===== src/rtl/mem_arb_pkg.sv =====
// ----------------------------------------------------------------------------
// mem_arb_pkg
// Shared definitions for the system-memory port arbiter.
//   gnt_e               : 2-bit grant encoding (which port owns the memory
//                         bus in a given cycle, or NONE)
//   STARVE_LIMIT_DEF    : default serial wait-cycle threshold used by the
//                         optional starvation guard
// ----------------------------------------------------------------------------
package mem_arb_pkg;

    typedef enum logic [1:0] {
        GNT_VGA  = 2'd0,
        GNT_CPU  = 2'd1,
        GNT_SER  = 2'd2,
        GNT_NONE = 2'd3
    } gnt_e;

    localparam int STARVE_LIMIT_DEF = 15;

endpackage : mem_arb_pkg


===== src/rtl/arb_starve_counter.sv =====
// ----------------------------------------------------------------------------
// arb_starve_counter
// Counts how long the serial port has been kept waiting and raises a promote
// flag once the wait reaches LIMIT. Only instantiated when the arbiter is
// built with MEM_PORT_ARBITER_STARVE_GUARD_EN.
//   Clock      in  : system clock, rising edge
//   Reset      in  : asynchronous, active-high reset
//   i_req      in  : serial request
//   i_ack      in  : serial access on the bus this cycle (clears the count)
//   o_promote  out : serial should outrank CPU in the current arbitration
// ----------------------------------------------------------------------------
module arb_starve_counter
    import mem_arb_pkg::*;
#(
    parameter int LIMIT = STARVE_LIMIT_DEF
) (
    input  logic Clock,
    input  logic Reset,
    input  logic i_req,
    input  logic i_ack,
    output logic o_promote
);

    logic [3:0] r_cnt;

    // Saturating 4-bit wait counter; the ack cycle restarts the count.
    always_ff @(posedge Clock or posedge Reset) begin
        if (Reset) begin
            r_cnt <= 4'd0;
        end else if (i_ack) begin
            r_cnt <= 4'd0;
        end else if (i_req && (r_cnt != 4'hF)) begin
            r_cnt <= r_cnt + 4'd1;
        end
    end

    assign o_promote = (int'(r_cnt) >= LIMIT);

endmodule : arb_starve_counter


===== src/rtl/mem_port_arbiter.sv =====
// ----------------------------------------------------------------------------
// mem_port_arbiter
// Shares one single-port synchronous memory between VGA line fetch, CPU
// load/store and the serial bulk loader. Fixed priority VGA > CPU > serial,
// at most one access per cycle, the previous cycle's winner is masked so a
// held request is not granted twice. All memory-side outputs are registered;
// read data comes back two cycles after the request with a per-port strobe.
//
// Optional build macro:
//   MEM_PORT_ARBITER_STARVE_GUARD_EN - serial is promoted above CPU after it
//   has waited STARVE_LIMIT cycles (VGA always stays highest).
//
// Ports:
//   Clock, Reset                  clock / async active-high reset
//   cpu_req/we/addr/wdata         CPU request (held until cpu_ack)
//   cpu_ack, cpu_rvalid           CPU access-on-bus / read-data strobes
//   vga_req/addr                  VGA read request (held until vga_ack)
//   vga_ack, vga_rvalid           VGA strobes
//   ser_req/we/addr/wdata         serial request (held until ser_ack)
//   ser_ack, ser_rvalid           serial strobes
//   rd_data                       shared read data, qualified by *_rvalid
//   Mem_Addr/Write/WData          registered memory-side outputs
//   Mem_RData                     memory read data, one cycle after address
// ----------------------------------------------------------------------------
module mem_port_arbiter
    import mem_arb_pkg::*;
#(
    parameter int ADDR_W       = 16,
    parameter int DATA_W       = 16,
    parameter int STARVE_LIMIT = STARVE_LIMIT_DEF
) (
    input  logic              Clock,
    input  logic              Reset,

    input  logic              cpu_req,
    input  logic              cpu_we,
    input  logic [ADDR_W-1:0] cpu_addr,
    input  logic [DATA_W-1:0] cpu_wdata,
    output logic              cpu_ack,
    output logic              cpu_rvalid,

    input  logic              vga_req,
    input  logic [ADDR_W-1:0] vga_addr,
    output logic              vga_ack,
    output logic              vga_rvalid,

    input  logic              ser_req,
    input  logic              ser_we,
    input  logic [ADDR_W-1:0] ser_addr,
    input  logic [DATA_W-1:0] ser_wdata,
    output logic              ser_ack,
    output logic              ser_rvalid,

    output logic [DATA_W-1:0] rd_data,

    output logic [ADDR_W-1:0] Mem_Addr,
    output logic              Mem_Write,
    output logic [DATA_W-1:0] Mem_WData,
    input  logic [DATA_W-1:0] Mem_RData
);

    // ------------------------------------------------------------------
    // State
    // ------------------------------------------------------------------
    gnt_e              r_grant;      // port on the memory bus this cycle
    gnt_e              r_rtag0;      // reader whose address is on the bus
    gnt_e              r_rtag1;      // reader whose data is on Mem_RData
    logic [ADDR_W-1:0] r_mem_addr;
    logic              r_mem_write;
    logic [DATA_W-1:0] r_mem_wdata;

    // ------------------------------------------------------------------
    // Arbitration
    // ------------------------------------------------------------------
    logic              w_vga_elig;
    logic              w_cpu_elig;
    logic              w_ser_elig;
    logic              w_promote;
    gnt_e              w_winner;
    logic              w_win_we;
    logic [ADDR_W-1:0] w_win_addr;
    logic [DATA_W-1:0] w_win_wdata;

    // The port that owns the bus this cycle still has its req high while it
    // sees the ack, so it is masked out of this cycle's pick.
    assign w_vga_elig = vga_req && (r_grant != GNT_VGA);
    assign w_cpu_elig = cpu_req && (r_grant != GNT_CPU);
    assign w_ser_elig = ser_req && (r_grant != GNT_SER);

`ifdef MEM_PORT_ARBITER_STARVE_GUARD_EN
    arb_starve_counter #(
        .LIMIT     (STARVE_LIMIT)
    ) u_starve (
        .Clock     (Clock),
        .Reset     (Reset),
        .i_req     (ser_req),
        .i_ack     (ser_ack),
        .o_promote (w_promote)
    );
`else
    // Strict fixed priority; the comparison is never true and only keeps the
    // limit parameter referenced when the guard is left out.
    assign w_promote = (STARVE_LIMIT < 0);
`endif

    always_comb begin
        w_winner = GNT_NONE;
        if (w_vga_elig) begin
            w_winner = GNT_VGA;
        end else if (w_promote && w_ser_elig) begin
            w_winner = GNT_SER;
        end else if (w_cpu_elig) begin
            w_winner = GNT_CPU;
        end else if (w_ser_elig) begin
            w_winner = GNT_SER;
        end
    end

    always_comb begin
        w_win_we    = 1'b0;
        w_win_addr  = r_mem_addr;
        w_win_wdata = r_mem_wdata;
        case (w_winner)
            GNT_VGA: begin
                w_win_addr = vga_addr;     // VGA is read-only
            end
            GNT_CPU: begin
                w_win_we    = cpu_we;
                w_win_addr  = cpu_addr;
                w_win_wdata = cpu_wdata;
            end
            GNT_SER: begin
                w_win_we    = ser_we;
                w_win_addr  = ser_addr;
                w_win_wdata = ser_wdata;
            end
            default: begin
            end
        endcase
    end

    // ------------------------------------------------------------------
    // Memory-side registers and read-tag pipeline
    // ------------------------------------------------------------------
    always_ff @(posedge Clock or posedge Reset) begin
        if (Reset) begin
            r_grant     <= GNT_NONE;
            r_rtag0     <= GNT_NONE;
            r_rtag1     <= GNT_NONE;
            r_mem_addr  <= '0;
            r_mem_write <= 1'b0;
            r_mem_wdata <= '0;
        end else begin
            r_grant     <= w_winner;
            r_mem_write <= w_win_we;
            r_mem_addr  <= w_win_addr;
            r_mem_wdata <= w_win_wdata;
            // Only reads travel down the tag pipe; writes never raise rvalid.
            r_rtag0     <= ((w_winner != GNT_NONE) && !w_win_we) ? w_winner : GNT_NONE;
            r_rtag1     <= r_rtag0;
        end
    end

    // ------------------------------------------------------------------
    // Outputs
    // ------------------------------------------------------------------
    assign Mem_Addr   = r_mem_addr;
    assign Mem_Write  = r_mem_write;
    assign Mem_WData  = r_mem_wdata;

    assign vga_ack    = (r_grant == GNT_VGA);
    assign cpu_ack    = (r_grant == GNT_CPU);
    assign ser_ack    = (r_grant == GNT_SER);

    assign vga_rvalid = (r_rtag1 == GNT_VGA);
    assign cpu_rvalid = (r_rtag1 == GNT_CPU);
    assign ser_rvalid = (r_rtag1 == GNT_SER);

    // The memory already registers its read data, so it is passed straight
    // through in the strobe cycle; the bus idles at zero otherwise.
    assign rd_data    = (r_rtag1 != GNT_NONE) ? Mem_RData : '0;

endmodule : mem_port_arbiter


===== config.mk =====
export PLATFORM = ihp-sg13g2
export DESIGN_NAME = mem_port_arbiter
export DESIGN_NICKNAME = d
export VERILOG_FILES = /design/src/rtl/mem_arb_pkg.sv /design/src/rtl/arb_starve_counter.sv /design/src/rtl/mem_port_arbiter.sv
export SDC_FILE = /design/constraint.sdc
export NUM_CORES = 1
export LEC_CHECK = 0
export ABC_AREA = 1
export BUFFER_PORTS_ARGS = -buffer_cell sg13g2_buf_2
export CORE_MARGIN = 20
export CORE_UTILIZATION = 45
export CTS_BUF_LIST = sg13g2_buf_8
export DETAILED_ROUTE_END_ITERATION = 6
export PLACE_DENSITY = 0.83
export SLEW_MARGIN = 20
export SYNTH_ARGS = -nofsm -noshare
export SYNTH_HDL_FRONTEND = slang
export SYNTH_SLANG_ARGS = --single-unit

===== constraint.sdc =====
create_clock -name Clock -period 3 [get_ports Clock]
set_clock_uncertainty 0.05 [all_clocks]
set_input_delay 0.15 -clock Clock [delete_from_list [all_inputs] [get_ports Clock]]
set_output_delay 0.15 -clock Clock [all_outputs]
set_load 0.005 [all_outputs]

== Yosys cells after proc, flatten, opt, wreduce, memory -nomap -nowiden ==
Index checks and enable logic that the tools add are counted.
Cells by class
  eq/ne operators: 10
  mux-type cells: 8
  reduce and logical (&&, ||, !) cells: 11
Operators with widths (number)
  $pmux W16 S3: 1
  $pmux W16 S2: 1
  $mux W16: 1
  $eq A2 B1 Y1 const B: 3
  $eq A2 B2 Y1 const B: 3
  $logic_not A2 Y1: 3
  $mux W2: 3
  $ne A2 B2 Y1 const B: 3
  $logic_and A1 B1 Y1: 4
  $reduce_bool A2 Y1: 2
  $reduce_bool A3 Y1: 1
  $ne A2 B1 Y1 const B: 1
  $pmux W1 S2: 1
  $logic_not A1 Y1: 1
  $mux W1: 1
Word-level totals
  register bits after elaboration: 39
  input bits: 103
  output and inout port bits: 55
  logic and storage cells: 35

== Depth between registers and ports, before layout ==
Gate-level depths: netlist (run 1).
  depth after elaboration: 10
  mapped depth: 10

== Least setup slack after synthesis (run 1) ==
Ideal clock, no wire load.
  kind: register to register
  start: reg r_grant[1]
  end: reg r_mem_addr[14], in the netlist Mem_Addr[14]
  library setup time: 124 ps
  data arrival time: 909 ps
  data required time: 2826 ps
  path slack: 1917 ps
  stages on the path, launching flop included: 10
  path buffers: 2
  path through: dfrbpq_1 nand2_1 nand2_1 buf_2 inv_1 a21oi_2 inv_2 buf_2 nand2_1 a21oi_1
On the way
  longest elaborated chain between the ends: 7
RTL lines
  from (decl): RTL line mem_port_arbiter.sv:65  | gnt_e r_grant;
  from (signal assigned): RTL line mem_port_arbiter.sv:154  | r_grant <= w_winner;
  $ne A2 B2 Y1: RTL line mem_port_arbiter.sv:88  | assign w_ser_elig = ser_req && (r_grant != GNT_SER);
  $logic_and A1 B1 Y1: RTL line mem_port_arbiter.sv:88
  $mux W1: RTL line mem_port_arbiter.sv:114  | end else if (w_ser_elig) begin
  $mux W2: RTL line mem_port_arbiter.sv:112  | end else if (w_cpu_elig) begin
  $mux W2 (*): RTL line mem_port_arbiter.sv:108  | if (w_vga_elig) begin
  $eq A2 B2 Y1 (tied with other cells): RTL line mem_port_arbiter.sv:123  | case (w_winner)
  $pmux W16 S3 or $reduce_bool A3 Y1 (tied branches)
  to (signal assigned): RTL line mem_port_arbiter.sv:156  | r_mem_addr <= w_win_addr;
  to (decl): RTL line mem_port_arbiter.sv:68  | logic [ADDR_W-1:0] r_mem_addr;
Every way passes the cells marked *; elsewhere a longest branch is shown, timed or not.
A chain may end at the register's enable or synchronous reset.

== Worst setup path in the final report (run 1) ==
  start: reg r_grant[1]
  end: reg r_mem_addr[5], in the netlist Mem_Addr[5]
The elaborated chain is that of the path after synthesis.

==> reports/qor.csv, run 1 <==
stage,metric,value,unit
worst_setup_path,reg2reg setup slack,1590,ps
clock_tree,Clock Tree Buf Depth,2,
route,Iter 0 DRT Violations,102,
timing,max-fanout violation count,0,
global_route,"Remaining Overflow, GRT",0,
route,drt wl/cell,24.8,um
timing,final period utilization,47.0,%
power,total power,1.67,mW
clock_tree,Post-CTS Resized,0,
clock_tree,CTS clock-pin slew for the worst setup and hold paths,30,ps
placement,IO Port Bufs,157,
logic_synthesis,ys flop type,dfrbpq_1,
timing,"Hold Violations, Final",0,
logic_synthesis,Post-Syn Area,0.00383,mm2
logic_synthesis,post-synth cell types,19,
logic_synthesis,flop and latch count out of synthesis,39,
logic_synthesis,Mapped Avg Cell Area,14.0,um2
global_route,total track usage,8.76,%
floorplanning,IO Pins,158,
timing,Max Clock Freq,709,MHz
layout,Nets,558,
clock_tree,Post-CTS Hold Fix Bufs,0,
route,Vias/cell,5.03,
worst_setup_path,CP Max Fanout,8,
clock_tree,Post-CTS Setup Inserts,0,
route,remaining antenna violation count,0,
power,P_leak,188,nW
global_route,initial antenna violation count,0,
clock_tree,root buffer selected by CTS,buf_8,
timing,setup tns final,0,ps
worst_setup_path,CP Class,reg -> reg,
layout,Synth-to-Final Area Change,44.6,%
worst_setup_path,cells on worst reg2reg path,7,
clock_tree,clock sink total,39,
run,max_cap viols,0,
worst_hold_path,Worst Hold Depth,2,
logic_synthesis,"Seq/Total Area, Yosys",49.8,%
floorplanning,Cell Rows,23,
global_route,largest net degree at the start of global routing,9,
floorplanning,Core ar.,0.00797,mm2
floorplanning,die width,132,um
status,outcome,"finished, final reports clean",
timing,Worst slew margin,87.5,%
timing,Slew Limit Fails,0,
timing,Final setup violation count,0,
timing,final worst setup slack,1590,ps
floorplanning,Die Area,0.0175,mm2
worst_setup_path,CP endpoint kind,flip-flop,
timing,RSZ-0062 raised after global routing,false,
worst_setup_path,critical path launch point type,flip-flop,
power,worst ir drop on vdd,0.00321,V
worst_hold_path,Hold Path Class,in -> reg,
layout,Antenna diodes,0,
layout,final core utilization,69.6,%
route,total number of vias,2283,
logic_synthesis,Cells after Synth,274,
floorplanning,n_taps,0,
worst_setup_path,"Arr. time, crit path",1410,ps
clock_tree,Clock Latency Late Sink,170,ps
power,Pwr Density,301,mW/mm2
route,Residual DRC,0,
placement,detailed placer's ending HPWL,9.69,mm
placement,pre-CTS WS,1570,ps
logic_synthesis,Ys Warns,1,
global_route,first-pass GRT wire length,16.7,mm
timing,final critical-path required period,1410,ps
layout,share of layout cells above drive strength 1,39.0,%
clock_tree,CTS H-Tree Depth,3,
worst_setup_path,worst path required time,3000,ps
timing,worst-margin pin slew,313,ps
route,First-pass DRT Iterations,4,
logic_synthesis,Post-Synthesis Net Count,377,
global_route,vias in the first global route,2426,
clock_tree,TritonCTS buffer count,9,
timing,Fin Hold WS,91.6,ps
clock_tree,TritonCTS clock tree,built,
floorplanning,Die Y-Extent,132,um
floorplanning,Initial Utilization,48.1,%
route,WL final,11.3,mm
placement,GP Congestion,0.616,
-- routing by layer --
layer	share of wire [%]	GRT usage, %	routed length, um
Metal5	0	0	0
Metal4	1.1	0	121
Metal3	49	14.8	5470
Metal2	50	21.0	5680
-- path summary, 6_finish.rpt --
path                           endpoint        from
setup / recovery            Mem_Addr[5]  r_grant[1]
hold / removal               r_rtag0[1]      cpu_we
setup reg to reg            Mem_Addr[5]  r_grant[1]
hold reg to reg              r_rtag1[1]  r_rtag0[1]
max in group asynchronous  Mem_Addr[10]       Reset
min in group asynchronous  Mem_WData[6]       Reset
-- sequential cells by signal, indices dropped and copies added (netlist names) --
register,flops
Mem_Addr,16
r_grant,2
r_rtag1,2
Mem_Write,1
Mem_WData,16
r_rtag0,2
-- cell usage after synthesis (3+ instances only) --
| library cell | count | area share [%] |
|---|---|---|
| nand2_1 | 62 | 12 |
| nor2_1 | 44 | 8.3 |
| dfrbpq_1 | 39 | 50 |
| nor2b_1 | 27 | 6.4 |
| nand3_1 | 24 | 5.7 |
| inv_1 | 19 | 2.7 |
| a22oi_1 | 16 | 4.5 |
| a21oi_1 | 13 | 3.1 |
| buf_1 | 6 | 1.1 |
| buf_2 | 5 | 1.2 |
| nand2_2 | 4 | 1.1 |
| nor2_2 | 4 | 1.1 |
| nor3_1 | 3 | 0.71 |
-- cell usage in the layout (no fill, tap or decap), types with 2 or more instances in the layout --
master	Yosys	routed
buf_1	6	25
nand2_2	4	4
nor2_2	4	4
nor2_1	44	44
nand2_1	62	62
buf_8	1	9
nand3_1	24	24
a21oi_1	13	13
a22oi_1	16	16
inv_2	2	2
inv_1	19	20
dfrbpq_1	39	39
nor3_1	3	3
buf_2	5	157
o21ai_1	2	2
nor2b_1	27	27
-- critical path, stage by stage, from the launching register on --
cell and delay, ps:
dfrbpq_1 220, nand2_1 90, nand2_1 120, nand3_1 280
buf_1 210, buf_1 170, nor2_1 100, nor2_2 50
-- cell type report --
class / count / area (um2)
fillers: 412 / 2430
multi-input cells: 202 / 1690
clock inverters: 1 / 5.44
repair buffers: 182 / 1610
inverters: 21 / 118
flip-flops and latches: 39 / 1910
clock buffers: 9 / 212
-- cell families (layout without fill, tap and decap cells) --
logic type / count (synthesis) / in the layout / synth area share [%]
AOI/OAI and AO/OA: 33 / 33 / 8.79
buffers and inverters: 33 / 213 / 6.01
DFF: 39 / 39 / 49.8
and+or+nand+nor: 169 / 169 / 35.4
-- power by group --
group	switching, mW	internal (mW)
clock network	0.131	0.221
logic	0.203	0.194
registers	0.0448	0.873
-- metrics by stage --
stage                     area, um2  std cells
final                          5540        454
after global routing           5540        454
after CTS                      5540        454
after detailed placement       5330        444
after global placement         5330        444
after floorplan                3830        274
Note: power is estimated with default switching activity, not from simulation.
==> run 2, diff against run 1 <==
- CORE_UTILIZATION: 45 -> 41
- PLACE_DENSITY: 0.83 -> 0.79
- clock period: 3 -> 1.1 ns (I/O delays scaled with it)
==> run 2 against run 1 <==
  * Sequential share of layout area shrank 1.7 points
  * Hold slack got worse by 80 ps
  * Non-clock buffer count increased by 17
  * Count of clock-buffer cells in the layout is the same
  * Die area grew 6.8%
  * Core utilization decreased by 2.8 points
  * Clock power rose to 2.8 times the previous value
  * Cell count is 3.7% higher
  * Register-to-register slack worse by 1500 ps
  * Critical path type unchanged
==> reports/qor.csv, run 2 (synthesized netlist as in run 1, its figures left out) <==
stage,metric,value,unit
route,WL final,11.8,mm
worst_setup_path,CP Max Fanout,8,
route,Metal3 routed WL,5.83,mm
route,Residual DRC,0,
worst_setup_path,CP endpoint kind,flip-flop,
clock_tree,CTS H-Tree Depth,3,
clock_tree,Clock Tree Buf Depth,2,
layout,Nets,575,
status,outcome,"finished, final reports clean",
floorplanning,n_taps,0,
layout,"most common cell after layout, fill and taps aside",buf_2,
floorplanning,Die Y-Extent,137,um
layout,fill count,442,
floorplanning,IO Pins,158,
floorplanning,Die Area,0.0187,mm2
route,First-pass DRT Iterations,4,
layout,Synth-to-Final Area Change,52.3,%
floorplanning,Core ar.,0.00875,mm2
timing,worst-margin pin slew,215,ps
timing,Fin Hold WS,11.2,ps
timing,"Hold Violations, Final",0,
timing,Max Clock Freq,960,MHz
global_route,"Remaining Overflow, GRT",0,
worst_hold_path,Hold Path Class,in -> reg,
global_route,total track usage,8.36,%
global_route,first-pass GRT wire length,16.7,mm
clock_tree,Clock Latency Late Sink,170,ps
route,remaining antenna violation count,0,
route,DR WL Metal4,165,um
floorplanning,Initial Utilization,43.8,%
power,P_leak,227,nW
worst_setup_path,worst path required time,1090,ps
layout,share of layout cells above drive strength 1,43.1,%
global_route,initial antenna violation count,0,
timing,final period utilization,94.7,%
global_route,vias in the first global route,2519,
clock_tree,TritonCTS clock tree,built,
timing,max-fanout violation count,0,
route,drt wl/cell,25.0,um
route,DR top layer,Metal4,
clock_tree,TritonCTS buffer count,9,
clock_tree,CTS clock-pin slew for the worst setup and hold paths,30,ps
layout,Antenna diodes,0,
worst_setup_path,critical path launch point type,flip-flop,
placement,IO Port Bufs,157,
power,total power,4.68,mW
power,worst ir drop on vdd,0.00949,V
placement,detailed placer's ending HPWL,9.95,mm
floorplanning,die width,137,um
clock_tree,clock sink total,39,
worst_setup_path,"Arr. time, crit path",1040,ps
global_route,largest net degree at the start of global routing,9,
timing,Worst slew margin,91.4,%
clock_tree,root buffer selected by CTS,buf_8,
timing,Final setup violation count,0,
worst_setup_path,CP Class,reg -> reg,
timing,final worst setup slack,58.0,ps
timing,Slew Limit Fails,0,
placement,pre-CTS WS,-44.0,ps
timing,final critical-path required period,1040,ps
run,max_cap viols,0,
route,Vias/cell,5.01,
power,Pwr Density,801,mW/mm2
layout,"commonest cells after routing, fill and taps aside","170 x buf_2, 60 x nand2_1, 43 x nor2_1",
route,Iter 0 DRT Violations,81,
placement,GP Congestion,0.574,
route,total number of vias,2362,
route,DRT Metal2 WL,5.78,mm
floorplanning,Cell Rows,24,
[run 2: cell types whose count changed in the layout (fill, tap and decap cells not counted), sizes merged]
cell and change:
buf +15, dlygate4sd3 +2
[run 2: final timing paths]
check	from	to	slack (ps)	cells after the start
max in group asynchronous	Reset	Mem_WData[12]	500	4
min in group asynchronous	Reset	r_rtag1[0]	220	3
hold reg to reg	r_rtag0[1]	r_rtag1[1]	140	0
hold / removal	vga_addr[2]	Mem_Addr[2]	10	3
setup / recovery	r_grant[0]	Mem_Addr[14]	60	8
setup reg to reg	r_grant[0]	Mem_Addr[14]	60	8
[run 2: area by class of cell]
class	count	area [um2]	area share [%]
flip-flops and latches	39	1910	32.8
clock buffers	9	212	3.63
repair buffers	199	1880	32.2
inverters	21	122	2.08
clock inverters	1	5.44	0.0932
multi-input cells	202	1700	29.2
[run 2: stage by stage]
step / instance area, um2 / TNS [ps] / util [%] / cells
after floorplan: 3830 / 0 / - / 274
after global placement: 5520 / 0 / 63.1 / 455
after detailed placement: 5520 / -203 / 63.1 / 455
after CTS: 5790 / 0 / 66.1 / 468
after global routing: 5840 / -10.6 / 66.7 / 471
final: 5840 / 0 / 66.7 / 471
[run 2: report_power, final]
part           internal [mW]  total [mW]  switching, mW
clock network          0.602       0.970          0.368
logic                  0.619        1.20          0.585
registers               2.38        2.51          0.122
[run 2: worst max-delay path, cell delays in order (launching register included)]
cell and delay [ps]:
dfrbpq_2 200, inv_2 40, nand2_2 40, nand2_2 110
nor2_1 110, buf_2 120, buf_8 90, a21oi_1 70
a21oi_1 80
[run 2: what timing repair did]
action | 4_1_cts | 5_1_grt
setup endpoints to repair | 11 | 38
resized for setup | 1 | 12
hold buffers | 2 | 0
pin swaps | 0 | 2
endpoints found under the hold margin | 2 | 0
setup buffers | 1 | 3
[run 2: per-layer routing]
layer / global-route usage [%] / up-vias
Metal5: 0 / -
Metal4: 0 / 0
Metal3: 15.0 / 34
Metal2: 18.8 / 1022
Metal1: - / 1306
==> run 3, diff against run 2 <==
- BUFFER_PORTS_ARGS: -buffer_cell sg13g2_buf_2 -> not set
- CORE_UTILIZATION: 41 -> 45
- DONT_BUFFER_PORTS: not set -> 1
- PLACE_DENSITY: 0.79 -> not set
==> run 3 against run 2 <==
  * Final area is 12% lower
  * Sequential power is 2% higher
  * First-iteration DRC count is 48% higher
  * Sequential share of layout area is 4.6 points higher
  * Sequential cell count stayed put
  * Count of clock-buffer cells in the layout stayed put
  * Power is 6.5% lower
  * Via count is 13% lower
  * Critical path depth stayed put
==> reports/qor.csv, run 3 (synthesized netlist as in run 1, its figures left out) <==
stage,metric,value,unit
floorplanning,Cell Rows,23,
timing,Final setup violation count,0,
timing,Max Clock Freq,952,MHz
timing,Worst slew margin,91.7,%
floorplanning,Core ar.,0.00797,mm2
clock_tree,TritonCTS clock tree,built,
layout,multi-input logic area,0.00170,mm2
global_route,Metal2 usage,22.6,%
global_route,first-pass GRT wire length,15.7,mm
route,Vias/cell,5.71,
layout,share of layout cells above drive strength 1,12.8,%
route,total number of vias,2045,
power,Seq pwr share,58.8,%
worst_setup_path,cells on worst reg2reg path,8,
global_route,grt peak-use layer,Metal2,
clock_tree,clock sink total,39,
clock_tree,Clock Tree Buf Depth,2,
global_route,total track usage,8.54,%
power,P_leak,220,nW
global_route,"Remaining Overflow, GRT",0,
placement,IO Port Bufs,0,
worst_hold_path,Hold Path Class,in -> reg,
power,total power,4.38,mW
layout,final core utilization,64.2,%
status,outcome,"finished, final reports clean",
layout,fill count,398,
placement,GP Congestion,0.594,
route,Iter 0 DRT Violations,120,
power,Clock power frac,22.0,%
global_route,vias in the first global route,2033,
worst_setup_path,worst reg2reg path startpoint,r_grant[0],
floorplanning,IO Pins,158,
placement,placed cell area,0.00406,mm2
floorplanning,Die Y-Extent,132,um
layout,Antenna diodes,0,
power,Net Switching,992,uW
floorplanning,n_taps,0,
run,max_cap viols,0,
worst_hold_path,Hold Path Origin,vga_addr[12],
route,First-pass DRT Iterations,4,
clock_tree,Clock Latency Late Sink,170,ps
layout,"Cell Count, Final, Fillers Out",358,
global_route,Metal4 GRT Util,0,%
worst_setup_path,"Arr. time, crit path",1050,ps
global_route,largest net degree at the start of global routing,10,
power,Pwr Density,855,mW/mm2
route,WL final,11.4,mm
worst_setup_path,CP Class,reg -> reg,
power,Sw Ratio,22.7,%
floorplanning,Initial Utilization,48.1,%
worst_hold_path,Worst Hold Depth,3,
layout,"most common cell after layout, fill and taps aside",nand2_1,
layout,Synth-to-Final Area Change,33.6,%
layout,Nets,462,
power,internal cell power,3.39,mW
route,Residual DRC,0,
route,remaining antenna violation count,0,
worst_setup_path,critical path launch point type,flip-flop,
clock_tree,CTS clock-pin slew for the worst setup and hold paths,30,ps
route,drt wl/cell,31.9,um
global_route,initial antenna violation count,0,
timing,final critical-path required period,1050,ps
timing,Slew Limit Fails,0,
global_route,Metal3 Use GR,12.8,%
worst_setup_path,CP Max Fanout,6,
placement,Placed Instances,297,
worst_setup_path,reg2reg setup slack,50,ps
timing,Fin Hold WS,18.0,ps
power,Combinational Power Share,19.2,%
clock_tree,CTS H-Tree Depth,3,
clock_tree,root buffer selected by CTS,buf_8,
worst_setup_path,worst path required time,1100,ps
worst_setup_path,FF-to-FF End,Mem_Addr[2],
placement,detailed placer's ending HPWL,8.59,mm
layout,"commonest cells after routing, fill and taps aside","60 x nand2_1, 44 x dlygate4sd3_1, 43 x nor2_1",
layout,final instance area,0.00512,mm2
timing,max-fanout violation count,0,
power,worst ir drop on vdd,0.00811,V
layout,FF/Latch Area,0.00191,mm2
worst_hold_path,Hold Crit Endpoint,Mem_Addr[12],
floorplanning,die width,132,um
clock_tree,TritonCTS buffer count,9,
timing,worst-margin pin slew,207,ps
timing,"Hold Violations, Final",0,
floorplanning,Die Area,0.0175,mm2
worst_setup_path,CP endpoint kind,flip-flop,
timing,final period utilization,95.5,%
==> run 3: cell types whose count changed in the layout (fill, tap and decap cells not counted) <==
cell / change
buf_1: +2
buf_16: +1
buf_2: -157
buf_4: +2
buf_8: -3
dlygate4sd3_1: +42
==> run 3: per-layer routing <==
| metal | part of all wire (%) | wire (um) | up-vias |
|---|---|---|---|
| Metal4 | 1.8 | 205 | 2 |
| Metal2 | 55 | 6280 | 929 |
| Metal3 | 43 | 4930 | 35 |
| Metal1 | - | - | 1079 |
| Metal5 | 0.24 | 27 | - |
==> run 3: critical path, cell delays in order, from the launching register on <==
cell and delay [ps]:
dfrbpq_2 190, buf_2 90, nand2_2 60, nand2_2 60
nand3_1 110, buf_2 120, buf_4 90, nor2_1 100
a21oi_1 50
==> run 3: power by group through the flow <==
stage                     sequential [mW]  clock [mW]  combinational [mW]
after floorplan                      2.51           0               0.485
after global routing                 2.61        1.03               0.928
after CTS                            2.59       0.977               0.782
after detailed placement             2.59           0               0.677
final                                2.57       0.963               0.840
after global placement               2.59           0               0.660
==> run 3: metrics by stage <==
stage          TNS, ps  setup WS, ps
6_report             0          49.7
3_3_place_gp         0          37.2
3_5_place_dp         0          23.7
2_1_floorplan        0          17.1
4_1_cts              0          15.2
5_1_grt          -7.33         -7.33
==> run 3: worst max-delay path by stage <==
stage / startpoint / endpoint / cells past startpoint
after global placement: r_grant[1] / Mem_Addr[14] / 8
after global routing: r_grant[0] / Mem_WData[3] / 9
after CTS: r_grant[1] / Mem_WData[15] / 8
after detailed placement: r_grant[1] / Mem_WData[4] / 8
after floorplan: r_grant[1] / Mem_Addr[14] / 9
final: r_grant[0] / Mem_Addr[2] / 8
==> run 3: repair_timing <==
action / 4_1_cts / 5_1_grt
endpoints found under the setup margin: 1 / 31
pin swaps: 0 / 5
hold buffers: 44 / 0
hold endpoints to repair: 26 / 0
setup buffers: 0 / 7
resized for setup: 1 / 12
==> run 3: final cells by class <==
type | count | area share [%]
flip-flops and latches | 39 | 37.4
repair buffers | 86 | 22.7
multi-input cells | 202 | 33.3
clock inverters | 1 | 0.106
clock buffers | 9 | 4.15
inverters | 21 | 2.37
